[src/rtl/bcd_pair_converter.sv]
// bcd_pair_converter
// Converts two 16-bit binary operands into two 4-digit BCD numbers for the LCD
// display stage. It uses shift-add-3 (double dabble), one bit per clock, and
// handles both operands in parallel. A conversion takes 17 cycles from the
// Start sample to the Done pulse.
//
// Ports:
//   CLOCK_50                 system clock, rising edge
//   RST                      synchronous active-high reset
//   Start                    conversion request, sampled only while idle
//   Num1, Num2               16-bit binary operands
//   Busy                     high while a conversion is in progress
//   Done                     one-cycle pulse when new results are valid
//   ThousandsBin1..OnesBin1  BCD digits of operand 1
//   ThousandsBin2..OnesBin2  BCD digits of operand 2
//   Ovf1, Ovf2               magnitude above 9999; digits saturated to 9999
//   Neg1, Neg2               operand was negative (SIGNED_IN=1 only)
module bcd_pair_converter #(
    parameter bit SIGNED_IN = 1'b0
) (
    input  logic        CLOCK_50,
    input  logic        RST,
    input  logic        Start,
    input  logic [15:0] Num1,
    input  logic [15:0] Num2,
    output logic        Busy,
    output logic        Done,
    output logic [3:0]  ThousandsBin1,
    output logic [3:0]  HundredsBin1,
    output logic [3:0]  TensBin1,
    output logic [3:0]  OnesBin1,
    output logic [3:0]  ThousandsBin2,
    output logic [3:0]  HundredsBin2,
    output logic [3:0]  TensBin2,
    output logic [3:0]  OnesBin2,
    output logic        Ovf1,
    output logic        Ovf2,
    output logic        Neg1,
    output logic        Neg2
);

    localparam int unsigned DATA_W   = 16;
    localparam int unsigned DIGITS   = 5;
    localparam int unsigned BCD_W    = 4 * DIGITS;
    localparam int unsigned CNT_W    = 4;
    localparam int unsigned OUT_W    = 16;
    localparam logic [CNT_W-1:0] CNT_LAST = CNT_W'(DATA_W - 1);
    localparam logic [OUT_W-1:0] SAT_DIGITS = 16'h9999;

    typedef enum logic [1:0] {
        IDLE,
        SHIFT,
        LOAD_OUT
    } state_t;

    state_t              state;
    logic [DATA_W-1:0]   sr1, sr2;
    logic [BCD_W-1:0]    acc1, acc2;
    logic [BCD_W-1:0]    acc1_adj, acc2_adj;
    logic [CNT_W-1:0]    cnt;
    logic                sign1, sign2;
    logic [OUT_W-1:0]    dig1, dig2;

    // Operand sign: only meaningful in two's-complement mode.
    function automatic logic is_neg(input logic [DATA_W-1:0] v);
        return SIGNED_IN & v[DATA_W-1];
    endfunction

    // Magnitude of the operand; -32768 maps to 32768 and saturates later.
    function automatic logic [DATA_W-1:0] magnitude(input logic [DATA_W-1:0] v);
        if (is_neg(v)) begin
            return DATA_W'(~v + DATA_W'(1));
        end
        return v;
    endfunction

    // Add 3 to every digit >= 5 so the following shift carries correctly.
    function automatic logic [BCD_W-1:0] add3(input logic [BCD_W-1:0] acc);
        logic [BCD_W-1:0] r;
        r = acc;
        for (int d = 0; d < int'(DIGITS); d++) begin
            if (acc[4*d +: 4] >= 4'd5) begin
                r[4*d +: 4] = 4'(acc[4*d +: 4] + 4'd3);
            end
        end
        return r;
    endfunction

    assign acc1_adj = add3(acc1);
    assign acc2_adj = add3(acc2);

    // Digit outputs are slices of the result registers.
    assign ThousandsBin1 = dig1[15:12];
    assign HundredsBin1  = dig1[11:8];
    assign TensBin1      = dig1[7:4];
    assign OnesBin1      = dig1[3:0];
    assign ThousandsBin2 = dig2[15:12];
    assign HundredsBin2  = dig2[11:8];
    assign TensBin2      = dig2[7:4];
    assign OnesBin2      = dig2[3:0];

    // Control FSM and datapath.
    always_ff @(posedge CLOCK_50) begin
        if (RST) begin
            state <= IDLE;
            sr1   <= '0;
            sr2   <= '0;
            acc1  <= '0;
            acc2  <= '0;
            cnt   <= '0;
            sign1 <= 1'b0;
            sign2 <= 1'b0;
            dig1  <= '0;
            dig2  <= '0;
            Ovf1  <= 1'b0;
            Ovf2  <= 1'b0;
            Neg1  <= 1'b0;
            Neg2  <= 1'b0;
            Busy  <= 1'b0;
            Done  <= 1'b0;
        end else begin
            Done <= 1'b0;
            case (state)
                IDLE: begin
                    if (Start) begin
                        sr1   <= magnitude(Num1);
                        sr2   <= magnitude(Num2);
                        sign1 <= is_neg(Num1);
                        sign2 <= is_neg(Num2);
                        acc1  <= '0;
                        acc2  <= '0;
                        cnt   <= '0;
                        Busy  <= 1'b1;
                        state <= SHIFT;
                    end
                end

                SHIFT: begin
                    // Adjusted accumulator's top bit is always 0 for 16-bit inputs.
                    acc1  <= BCD_W'({acc1_adj, sr1[DATA_W-1]});
                    acc2  <= BCD_W'({acc2_adj, sr2[DATA_W-1]});
                    sr1   <= {sr1[DATA_W-2:0], 1'b0};
                    sr2   <= {sr2[DATA_W-2:0], 1'b0};
                    cnt   <= CNT_W'(cnt + CNT_W'(1));
                    if (cnt == CNT_LAST) begin
                        state <= LOAD_OUT;
                    end
                end

                LOAD_OUT: begin
                    // A non-zero ten-thousands digit means the value exceeds 9999.
                    if (acc1[BCD_W-1 -: 4] != 4'd0) begin
                        dig1 <= SAT_DIGITS;
                        Ovf1 <= 1'b1;
                    end else begin
                        dig1 <= acc1[OUT_W-1:0];
                        Ovf1 <= 1'b0;
                    end
                    if (acc2[BCD_W-1 -: 4] != 4'd0) begin
                        dig2 <= SAT_DIGITS;
                        Ovf2 <= 1'b1;
                    end else begin
                        dig2 <= acc2[OUT_W-1:0];
                        Ovf2 <= 1'b0;
                    end
                    Neg1  <= sign1;
                    Neg2  <= sign2;
                    Busy  <= 1'b0;
                    Done  <= 1'b1;
                    state <= IDLE;
                end

                default: begin
                    state <= IDLE;
                end
            endcase
        end
    end

endmodule

[config.mk]
export PLATFORM = ihp-sg13g2
export DESIGN_NAME = bcd_pair_converter
export DESIGN_NICKNAME = d
export VERILOG_FILES = /design/src/rtl/bcd_pair_converter.sv
export SDC_FILE = /design/constraint.sdc
export NUM_CORES = 1
export LEC_CHECK = 0
export BUFFER_PORTS_ARGS = -buffer_cell sg13g2_buf_2
export CAP_MARGIN = 0
export CORE_MARGIN = 22
export CORE_UTILIZATION = 45
export DETAILED_ROUTE_END_ITERATION = 8
export GPL_TIMING_DRIVEN = 0
export PLACE_DENSITY = 0.64
export SYNTH_ARGS = -nofsm -noshare
export SYNTH_HDL_FRONTEND = slang
export SYNTH_SLANG_ARGS = --single-unit
[constraint.sdc]
create_clock -name CLOCK_50 -period 0.8 [get_ports CLOCK_50]
set_input_delay 0.08 -clock CLOCK_50 [delete_from_list [all_inputs] [get_ports CLOCK_50]]
set_output_delay 0.08 -clock CLOCK_50 [all_outputs]
set_load 0.02 [all_outputs]
* After elaboration in Yosys (flattened, before gate mapping)
Index checks and enable logic that the tools add are counted.
** Storage, ports and cells
- Flip-flop bits (word level) :: 114
- Output and inout port bits :: 38
- Logic and storage cells :: 80
- Input bits :: 35
** Operators by class
- Muxes and demuxes :: 34
- Reductions and logical operators :: 8
- Equality and inequality tests :: 5
- Order comparisons :: 10
- Add/subtract/negate cells :: 11
** Operator list (count)
- 16-bit two-way mux :: 6
- 20-bit case mux with 2 select lines :: 2
- 16-bit case mux with 2 select lines :: 2
- 4-bit by 3-bit >= comparator with 1-bit output, second input constant :: 10
- 4-bit two-way mux :: 9
- 4-bit by 2-bit adder with 4-bit output, second input constant :: 8
- 20-bit two-way mux :: 1
- 4-bit case mux with 2 select lines :: 1
- 4-bit nonzero test :: 2
- 1-bit two-way mux :: 7
- 3-bit by 2-bit adder with 3-bit output, second input constant :: 2
- 3-bit two-way mux :: 2
- 2-bit AND reduction :: 3
- 4-bit by 1-bit adder with 4-bit output, second input constant :: 1
- 4-bit == test, second input constant :: 1
- 2-bit two-way mux :: 2
- 2-bit inequality test, second input constant :: 2
- 2-bit case mux with 2 select lines :: 1
- 2-bit nonzero test :: 2
- 2-bit by 1-bit == test with 1-bit output, second input constant :: 1
- 2-bit == test, second input constant :: 1
- 2-bit zero test :: 1
- 1-bit case mux with 2 select lines :: 1

* Logic depth before layout (Yosys ltp)
Gate-level depths: netlist of the first run.
- Depth after elaboration :: 6
- Gate-level depth with buffers :: 7
- Mapped depth without buffers :: 4

* Least setup slack after synthesis of the first run
Ideal clock, no wire load.
- Kind :: register to register
- From :: register state[0]
- To :: register sr1[1]
- Arrival :: 0.762 ns
- Setup time :: 0.138 ns
- Buffers on the path :: 4
- Cell stages (with the launch flop) :: 8
- Required time :: 0.662 ns
- Slack :: -0.100 ns
- Clock period less this slack :: 0.900 ns
- Cell sequence :: dfrbpq_1 buf_8 or2_2 nand2_2 buf_8 buf_16 buf_16 a221oi_1
** Between the ends
- Word-level cells in the longest chain between the ends :: 3
- Elaborated cells on any way between the ends :: 6
- Classes of those cells :: eq/ne: 2; mux: 1; reduce/logical: 3
** RTL lines
- start: declaration :: RTL line 56 : state_t state;
- start signal: assignment :: RTL line 105 : state <= IDLE;
- start signal: assignment :: RTL line 134 : state <= SHIFT;
- start signal: assignment :: RTL line 146 : state <= LOAD_OUT;
- 2-bit by 1-bit == test with 1-bit output or 2-bit zero test (tied branches) :: RTL line 123 : case (state)
- 2-bit nonzero test (no source line) or 2-bit inequality test (tied branches)
- 2-bit AND reduction (no source line)
- end signal: assignment :: RTL line 126 : sr1 <= magnitude(Num1);
- end signal: assignment :: RTL line 142 : sr1 <= {sr1[DATA_W-2:0], 1'b0};
- end: declaration :: RTL line 57 : logic [DATA_W-1:0] sr1, sr2;
Several ways; a longest one is shown, not always the timed one.
A chain may end at the register's enable or synchronous reset.

* Worst setup path in the final report of the first run
- From :: register state[1]
- To :: register sr2[11]
** Between the ends
- Word-level cells in the longest chain between the ends :: 3
- Elaborated cells on any way between the ends :: 6
- Classes of those cells :: eq/ne: 2; mux: 1; reduce/logical: 3
** RTL lines
- 2-bit by 1-bit == test with 1-bit output or 2-bit zero test (tied branches) :: RTL line 123
- 2-bit nonzero test (no source line) or 2-bit inequality test (tied branches)
- 2-bit AND reduction (no source line)
- end signal: assignment :: RTL line 127 : sr2 <= magnitude(Num2);
- end signal: assignment :: RTL line 143 : sr2 <= {sr2[DATA_W-2:0], 1'b0};
- end: declaration :: RTL line 57
Several ways; a longest one is shown, not always the timed one.

==> impl_metrics.py, run 1 <==
metrics = {
    "critical_path": {
        "worstPathArrival_ns": 1.27,
        "critPathKind": "flop to flop",
        "worst_setup_path_start_kind": "flop",
        "cp.required_ns": 1.01,
        "slowest_delay_ns": 0.20,
        "cp_max_fo": 8,
        "cp_common_cell": "buf_16",
        "cp.depth": 9,
        "reg2reg_depth": 9,
        "critPathTopFamily": "buffers and inverters",
        "critPathBufInv": 7,
        "crit_slowest_cell": "dfrbpq_2",
        "crit_chain": "buf_16 -> inv_8 -> nand2_2 -> buf_8 -> buf_16 -> buf_16 -> buf_16 -> buf_16 -> a221oi_1",
        "crit_path_end_kind": "flop",
    },
    "timing": {
        "slew_violations": 0,
        "hold_viol_final": 0,
        "drv_fanout": 1,
        "fmax_mhz": 941.7,
        "worst_slack_ns": -0.2619,
        "min_period_ns": 1.062,
        "finClkSkew_ns": 0.006148,
        "tightest_slew_ns": 0.2794,
        "fin_setup_tns_ns": -21.54,
        "maxSlewHeadroom_pct": 88.86,
        "setup-violations-final": 114,
        "min_period_over_period_pct": 132.7,
        "rsz0062_at_grt": "yes",
    },
    "run": {
        "cap_violations": 0,
    },
    "hold_path": {
        "worstHoldPathType": "input pin to flop",
        "min_delay_path_depth": 5,
    },
    "pwr": {
        "p_int_w": 0.01455,
        "pwr-share-clk_pct": 47.6,
        "seqPwrFrac_pct": 45.5,
        "irDropWorstVdd_mv": 25.75,
        "p_sw_w": 0.002940,
        "p_comb_share_pct": 6.9,
        "power_density_mw_per_mm2": 1075,
        "power.total_w": 0.01749,
        "p_leak_nw": 588.5,
        "swShare_pct": 16.81,
    },
    "cts": {
        "clk_path_buf_depth": 3,
        "cts.clk_slew.worst_paths_ns": 0.02,
        "clkSinkCount": 114,
        "cts_made_buffers": 49,
        "cts_root_buffer": "buf_8",
        "h-tree-depth": 5,
        "clk-insertion-delay-late_ns": 0.37,
        "tritoncts": "done",
    },
    "synthesis": {
        "synth.most_common_cell": "dfrbpq_1",
        "ys_types": 33,
        "synthFlopType": "dfrbpq_1",
        "synthTopCellsByArea": "dfrbpq_1 (53%), nor2_1 (6.2%), a21oi_1 (4.8%)",
        "synthTopCellsByCount": "dfrbpq_1 (114), nor2_1 (89), nand2_1 (68)",
        "yosysWarnings": 1,
        "ys_seq_elements": 114,
        "syn_area_sq_mm": 0.01049,
        "syn_avg_cell_area_sq_um": 16.76,
        "yosys.area.top_type": "dfrbpq_1",
        "synth_top_cell_area_share_pct": 53.24,
        "synth_seq_area_share_pct": 53.24,
        "synth_cells": 626,
    },
    "route": {
        "drt_pass1_iterations": 4,
        "routed_wl_um": 24080,
        "drc": 0,
        "ant_nets": 0,
        "wl_metal2_um": 12920,
        "via_count": 5427,
        "wl_metal4_um": 872,
        "avgRoutedWirePerCell_um": 24.57,
        "drtIter0Drc": 303,
        "vias_per_cell": 5.538,
        "metal3_wirelength_um": 10280,
    },
    "global_route": {
        "antenna_found_initial": 0,
        "use_metal2_pct": 21.56,
        "grt_max_degree": 17,
        "first_global_vias": 5453,
        "global_route.usage.metal4_pct": 0.1037,
        "grt_usage_pct": 8.402,
        "use_metal3_pct": 12.93,
        "busiest_layer": "Metal2",
        "grt_pass1_wl_um": 37210,
        "gr-total-overflow": 0,
    },
    "floorplan": {
        "start_util_pct": 45.60,
        "core_area_sq_mm": 0.02301,
        "fp.dieW_um": 196.7,
        "io_pins": 73,
        "core.rowCount": 40,
        "die_h_um": 196.7,
        "n_tap_cell": 0,
        "die_area_sq_mm": 0.03869,
    },
    "cells_and_area": {
        "fillers": 1006,
        "nets": 1003,
        "num_antenna_cells": 0,
        "multiInputGateArea_sq_mm": 0.004093,
        "seqCellArea_sq_mm": 0.005596,
        "area_growth_pct": 55.08,
        "drive_gt1_share_pct": 30.51,
    },
    "run_status": {
        "failed_checks": "fanout limit, setup timing",
        "status": "complete, but fails checks",
    },
    "placement": {
        "gp_congestion": 0.5204,
        "io_buffers": 69,
        "hpwl_um": 16380,
    },
}
-- cell usage in the layout (no fill, tap or decap), drive strengths merged, types with 2 or more instances in the layout --
cell type    instances
buf                262
dfrbpq             114
a21oi               57
inv                 48
nand2b               7
nor2b                4
a22oi               28
tiehi              114
nor3                25
a221oi              30
xor2                 7
or2                 12
and3                 2
nor2                90
nor4                 7
tielo                2
nand3               13
nand2               70
dlygate4sd3         32
o21ai               52
-- power by group through the flow --
stage | clock, W | combinational, W | sequential [W]
2_1_floorplan | 0 | 0.000530 | 0.00799
3_3_place_gp | 0 | 0.000698 | 0.00800
3_5_place_dp | 0 | 0.000758 | 0.00800
4_1_cts | 0.00840 | 0.00113 | 0.00795
5_1_grt | 0.00873 | 0.00129 | 0.00796
6_report | 0.00833 | 0.00120 | 0.00795
-- path summary, 6_finish.rpt --
kind	from	endpoint	slack (ns)
max reg2reg	state[1]$_SDFFE_PP0P_	sr2[11]$_SDFFE_PP0P_	-0.26
max	state[1]$_SDFFE_PP0P_	sr2[11]$_SDFFE_PP0P_	-0.26
min	Num1[0]	sr1[0]$_SDFFE_PP0P_	0.03
min reg2reg	sr2[7]$_SDFFE_PP0P_	sr2[7]$_SDFFE_PP0P_	0.30
-- registers in the layout (all words and copies together) (netlist names) --
name	flops
sr1	16
dig1	16
Ovf1	1
state	2
cnt	4
Busy	1
acc2	20
dig2	16
Ovf2	1
Done	1
sr2	16
acc1	20
-- what timing repair did --
action,4_1_cts,5_1_grt
setup endpoints to repair,114,116
hold buffers,32,0
endpoints found under the hold margin,33,0
setup buffers,40,8
pin swaps,34,27
resized for setup,130,41
-- layout make-up --
type	count	share of cell area, %
Multi-Input combinational cell	408	25.16
Sequential cell	114	34.39
Buffer	62	6.970
Timing Repair Buffer	183	17.36
Clock buffer	49	9.245
Tie cell	116	5.175
Clock inverter	14	0.4684
Inverter	34	1.227
-- layer usage --
metal,vias to the layer above,part of all wire [%]
Metal1,2817,-
Metal2,2465,54
Metal3,145,43
Metal4,0,3.6
Metal5,-,0
-- worst min-delay path, delay by kind of cell --
| kind | cells | cell delay [ns] |
|---|---|---|
| compound gates | 2 | 0.13 |
| simple gates | 2 | 0.08 |
| buf+inv | 1 | 0.06 |
-- cell families after synthesis --
family / synth area share (%)
AO/OA/AOI/OAI: 16.70
XOR/XNOR: 1.107
buffers and inverters: 11.00
flip-flops: 53.24
other: 0.1384
AND/OR/NAND/NOR: 17.82
-- per-stage QoR --
stage	cells	hold slack, ns	setup slack, ns	instance area (sq um)	util, %
finish	980	0.02675	-0.2619	16270	70.72
global route	980	0.01441	-0.2897	16270	70.72
CTS	976	0.003816	-0.3210	16000	69.53
detailed placement	845	0.2625	-0.9450	12640	54.94
global placement	809	0.2610	-0.1791	12380	53.81
floorplan	740	0.1927	-0.07488	11750	-
No activity file was read; power rests on OpenSTA's default activity.
==> run 2: changes to the inputs <==
Clock period 0.8 ns to 0.92 ns, I/O delays scaled along.
==> run 2 against run 1 <==
Net effect: the run still ends with fanout limit, setup timing unresolved; core utilization is 0.10 points higher; combinational power down 13%; flip-flop and latch count unchanged; sequential share of layout area fell by 0.11 points; clock-buffer cell count stayed put; power fell by 13%; die area is the same; sequential power fell by 13%; maximum frequency decreased by 1.9%; critical path type unchanged; critical endpoint is now sr2[8]$_SDFFE_PP0P_; largest cell class unchanged; largest power group unchanged.
==> impl_metrics.py, run 2 (synthesis results as in run 1) <==
metrics = {
    "timing": {
        "fmax_mhz": 923.5,
        "min_period_ns": 1.083,
        "finClkSkew_ns": 0.006837,
        "maxSlewHeadroom_pct": 89.32,
        "setup-violations-final": 109,
        "hold_viol_final": 0,
        "min_period_over_period_pct": 117.7,
        "rsz0062_at_grt": "yes",
        "tightest_slew_ns": 0.2678,
        "slew_violations": 0,
        "worst_slack_ns": -0.1628,
        "drv_fanout": 1,
    },
    "global_route": {
        "grt_max_degree": 17,
        "antenna_found_initial": 0,
        "grt_pass1_wl_um": 36520,
        "grt_usage_pct": 8.188,
        "gr-total-overflow": 0,
        "first_global_vias": 5487,
    },
    "floorplan": {
        "io_pins": 73,
        "die_area_sq_mm": 0.03869,
        "n_tap_cell": 0,
        "core_area_sq_mm": 0.02301,
        "die_h_um": 196.7,
        "fp.dieW_um": 196.7,
        "start_util_pct": 45.60,
        "core.rowCount": 40,
    },
    "critical_path": {
        "cp.required_ns": 1.14,
        "cp_max_fo": 8,
        "worstPathArrival_ns": 1.30,
        "critPathKind": "flop to flop",
        "crit_path_end_kind": "flop",
        "worst_setup_path_start_kind": "flop",
    },
    "route": {
        "via_count": 5263,
        "drc": 0,
        "avgRoutedWirePerCell_um": 23.87,
        "drtIter0Drc": 273,
        "drt_pass1_iterations": 5,
        "routed_wl_um": 23370,
        "vias_per_cell": 5.376,
        "ant_nets": 0,
    },
    "cts": {
        "cts_root_buffer": "buf_8",
        "clk-insertion-delay-late_ns": 0.37,
        "clkSinkCount": 114,
        "clk_path_buf_depth": 3,
        "tritoncts": "done",
        "cts.clk_slew.worst_paths_ns": 0.02,
        "cts_made_buffers": 49,
        "h-tree-depth": 5,
    },
    "pwr": {
        "irDropWorstVdd_mv": 17.70,
        "power.total_w": 0.01521,
        "p_leak_nw": 592.0,
        "power_density_mw_per_mm2": 933.3,
    },
    "hold_path": {
        "worstHoldPathType": "input pin to flop",
    },
    "cells_and_area": {
        "layout_common_cells": "tiehi (114), dfrbpq_1 (113), buf_2 (84), buf_8 (67), nor2_1 (61)",
        "num_antenna_cells": 0,
        "drive_gt1_share_pct": 29.72,
        "reg.largest.list": "acc1: 20 flops, acc2: 20 flops",
        "multiInputGateArea_sq_mm": 0.004117,
        "area_growth_pct": 55.31,
        "stdcell_count": 979,
        "nets": 1002,
        "fillers": 988,
        "layout_commonest_cell": "tiehi",
        "seqCellArea_sq_mm": 0.005587,
    },
    "placement": {
        "gp_congestion": 0.5368,
        "io_buffers": 69,
        "hpwl_um": 16060,
        "place_inst": 845,
    },
    "run": {
        "cap_violations": 0,
    },
    "run_status": {
        "status": "complete, but fails checks",
        "failed_checks": "fanout limit, setup timing",
    },
}
run 2: changes by cell type in the layout (fill, tap and decap cells not counted), sizes merged:
| cell | change |
|---|---|
| dlygate4sd3 | -1 |
run 2: layer usage:
metal	up-vias	share of wire, %	wire [um]	GRT usage (%)
Metal4	0	2.1	485	0.2880
Metal2	2367	56	12980	20.76
Metal1	2809	-	-	-
Metal3	87	42	9909	12.66
Metal5	-	0	0	0
run 2: final timing paths:
path | start | to | slack, ns | cells after the start
setup / recovery | state[0]$_SDFFE_PP0P_ | sr2[8]$_SDFFE_PP0P_ | -0.16 | 9
hold / removal | RST | dig1[15]$_SDFFE_PP0P_ | 0.03 | 3
setup reg to reg | state[0]$_SDFFE_PP0P_ | sr2[8]$_SDFFE_PP0P_ | -0.16 | 9
hold reg to reg | sr1[2]$_SDFFE_PP0P_ | sr1[2]$_SDFFE_PP0P_ | 0.30 | 2
run 2: through the flow:
stage | hold WS (ns) | instance area [sq um] | worst slack (ns) | TNS, ns | util [%]
global route | 0.01775 | 16290 | -0.2108 | -16.66 | 70.82
finish | 0.02558 | 16290 | -0.1628 | -11.56 | 70.82
floorplan | 0.2047 | 11320 | 0.01990 | 0 | -
CTS | 0.01088 | 15910 | -0.1581 | -10.61 | 69.16
detailed placement | 0.2739 | 12210 | -0.6720 | -48.50 | 53.05
global placement | 0.2736 | 11940 | -0.1631 | -4.702 | 51.92
run 2: power breakdown:
| group | total, W | internal, W | switching (W) |
|---|---|---|---|
| combinational | 0.00104 | 0.000595 | 0.000443 |
| sequential | 0.00691 | 0.00687 | 0.0000435 |
| clock | 0.00726 | 0.00519 | 0.00207 |
| total | 0.0152 | 0.0127 | 0.00256 |
run 2: layout make-up:
class | instances | share of cell area, %
Buffer | 62 | 6.225
Tie cell | 116 | 5.167
Inverter | 34 | 1.169
Timing Repair Buffer | 182 | 18.18
Clock buffer | 49 | 9.232
Sequential cell | 114 | 34.29
Multi-Input combinational cell | 408 | 25.27
Clock inverter | 14 | 0.4677
run 2: critical path, cell delays in order (launching register included):
cell and delay [ns]:
dfrbpq_1 0.18, buf_8 0.08, or2_2 0.09, nand2_2 0.05
buf_8 0.09, buf_16 0.07, buf_16 0.07, buf_16 0.07
buf_16 0.07, a221oi_1 0.15
run 2: repair_timing:
item | in CTS | in global routing
gates resized for setup | 189 | 37
hold buffers | 31 | 0
endpoints found under the setup margin | 113 | 111
setup buffers | 33 | 14
pin swaps | 69 | 35
endpoints found under the hold margin | 31 | 0
==> run 3: changes to the inputs <==
Settings changed: PLACE_DENSITY 0.64 to 0.62.
Clock period 0.92 ns to 1.4 ns, I/O delays scaled along.
==> run 3 against run 2 <==
Net effect: maximum frequency shrank 20%; critical endpoint is now dig1[9]$_SDFFE_PP0P_; clock skew shrank 0.0016 ns; combinational power shrank 56%; via count shrank 1.3%; the run ends with fanout limit unresolved; global-route usage shrank 0.33 points; critical path type unchanged; worst hold slack gained 0.025 ns; final area shrank 12%; clock-buffer cell count is the same; die area is the same.
==> impl_metrics.py, run 3 (synthesis results as in run 1) <==
metrics = {
    "route": {
        "drtIter0Drc": 272,
        "routed_wl_um": 22120,
        "vias_per_cell": 5.523,
        "via_count": 5192,
        "ant_nets": 0,
        "drc": 0,
        "avgRoutedWirePerCell_um": 23.53,
        "drt_pass1_iterations": 4,
    },
    "pwr": {
        "p_leak_nw": 649.5,
        "irDropWorstVdd_mv": 10.08,
        "power_density_mw_per_mm2": 681.2,
        "power.total_w": 0.009759,
    },
    "timing": {
        "setup-violations-final": 0,
        "tightest_slew_ns": 0.2684,
        "min_period_ns": 1.354,
        "slew_violations": 0,
        "fmax_mhz": 738.3,
        "maxSlewHeadroom_pct": 89.29,
        "min_period_over_period_pct": 96.75,
        "fin_setup_tns_ns": 0,
        "drv_fanout": 1,
        "holdWs_ns": 0.05010,
        "rsz0062_at_grt": "no",
        "hold_viol_final": 0,
        "worst_slack_ns": 0.04555,
        "finClkSkew_ns": 0.005259,
    },
    "placement": {
        "io_buffers": 69,
        "post-place-ws_ns": -0.2429,
        "gp_congestion": 0.5432,
        "dpl_cell_area_sq_mm": 0.01221,
        "hpwl_um": 16460,
    },
    "global_route": {
        "antenna_found_initial": 0,
        "gr-total-overflow": 0,
        "first_global_vias": 5361,
        "grt_pass1_wl_um": 34820,
        "grt_usage_pct": 7.858,
        "grt_max_degree": 17,
    },
    "cells_and_area": {
        "drive_gt1_share_pct": 19.15,
        "fillers": 1187,
        "area_growth_pct": 36.56,
        "num_antenna_cells": 0,
        "nets": 963,
        "layout_common_cells": "dfrbpq_1 (114), tiehi (114), buf_2 (92), nor2_1 (89), nand2_1 (68)",
        "reg.largest.list": "acc1: 20 flops, acc2: 20 flops",
        "postLayoutCellArea_sq_mm": 0.01433,
    },
    "run_status": {
        "failed_checks": "fanout limit",
        "status": "complete, but fails checks",
    },
    "floorplan": {
        "start_util_pct": 45.60,
        "n_tap_cell": 0,
        "core.rowCount": 40,
        "die_h_um": 196.7,
        "fp.dieW_um": 196.7,
        "core_area_sq_mm": 0.02301,
        "die_area_sq_mm": 0.03869,
        "io_pins": 73,
    },
    "critical_path": {
        "cp.required_ns": 1.64,
        "crit_path_end_kind": "flop",
        "worst_setup_path_start_kind": "flop",
        "cp_max_fo": 8,
        "critPathKind": "flop to flop",
        "worstPathArrival_ns": 1.59,
    },
    "cts": {
        "h-tree-depth": 5,
        "clk_path_buf_depth": 3,
        "clkSinkCount": 114,
        "cts.clk_slew.worst_paths_ns": 0.02,
        "tritoncts": "done",
        "cts_root_buffer": "buf_8",
        "cts_made_buffers": 49,
        "clk-insertion-delay-late_ns": 0.37,
    },
    "hold_path": {
        "worstHoldPathType": "input pin to flop",
    },
    "run": {
        "cap_violations": 0,
    },
}
## run 3: cell types whose count changed in the layout (fill, tap and decap cells not counted), moves of 6 or more
cell / previous run / this run
nor2_1: 61 / 89
buf_16: 47 / 20
buf_2: 84 / 92
nand2_1: 47 / 68
buf_8: 67 / 48
nor4_1: 1 / 7
nor2_2: 29 / 1
nor4_2: 6 / 0
nor3_1: 10 / 25
nand2_2: 23 / 2
nor3_2: 15 / 0
## run 3: report_power, final
group | total [W] | switching [W] | internal, W
registers | 0.00454 | 0.0000266 | 0.00451
clock network | 0.00476 | 0.00135 | 0.00341
logic | 0.000462 | 0.000244 | 0.000218
total | 0.00976 | 0.00162 | 0.00814
## run 3: through the flow
stage	std cells	utilization, %
2_1_floorplan	740	-
3_3_place_gp	809	51.92
3_5_place_dp	845	53.05
4_1_cts	940	62.22
5_1_grt	940	62.27
6_report	940	62.27
## run 3: critical path: stages (launching register included)
cell and delay (ns):
dfrbpq_1 0.22, buf_16 0.10, buf_4 0.11, nor2b_2 0.16
buf_1 0.13, and3_1 0.14, buf_8 0.08, buf_2 0.12
a22oi_1 0.09, nor2_1 0.08
## run 3: area by class of cell
cell class,instances,area (sq um),share of cell area (%)
Sequential cell,114,5585,38.98
Multi-Input combinational cell,408,3738,26.09
Tie cell,116,841.9,5.876
Inverter,34,185.1,1.292
Clock inverter,14,76.20,0.5319
Clock buffer,49,1504,10.50
Buffer,68,968.9,6.763
Timing Repair Buffer,137,1428,9.967
## run 3: per-layer routing
metal,routed length (um),up-vias,global-route usage (%)
Metal1,-,2732,-
Metal2,11980,2375,19.66
Metal3,9716,85,12.54
Metal4,425,0,0.03456
Metal5,0,-,0
## run 3: worst paths after layout
kind                         start              endpoint  slack, ns  depth (start not counted)
min reg2reg    sr2[6]$_SDFFE_PP0P_   sr2[6]$_SDFFE_PP0P_       0.30                          2
max          state[1]$_SDFFE_PP0P_  dig1[9]$_SDFFE_PP0P_       0.05                          9
max reg2reg  state[1]$_SDFFE_PP0P_  dig1[9]$_SDFFE_PP0P_       0.05                          9
min                        Num2[0]   sr2[0]$_SDFFE_PP0P_       0.05                          4
## run 3: what timing repair did
action / CTS / global route
setup buffers: 2 / 0
hold buffers: 30 / 0
endpoints found under the hold margin: 30 / 0
setup endpoints to repair: 61 / 32
resized for setup: 12 / 2
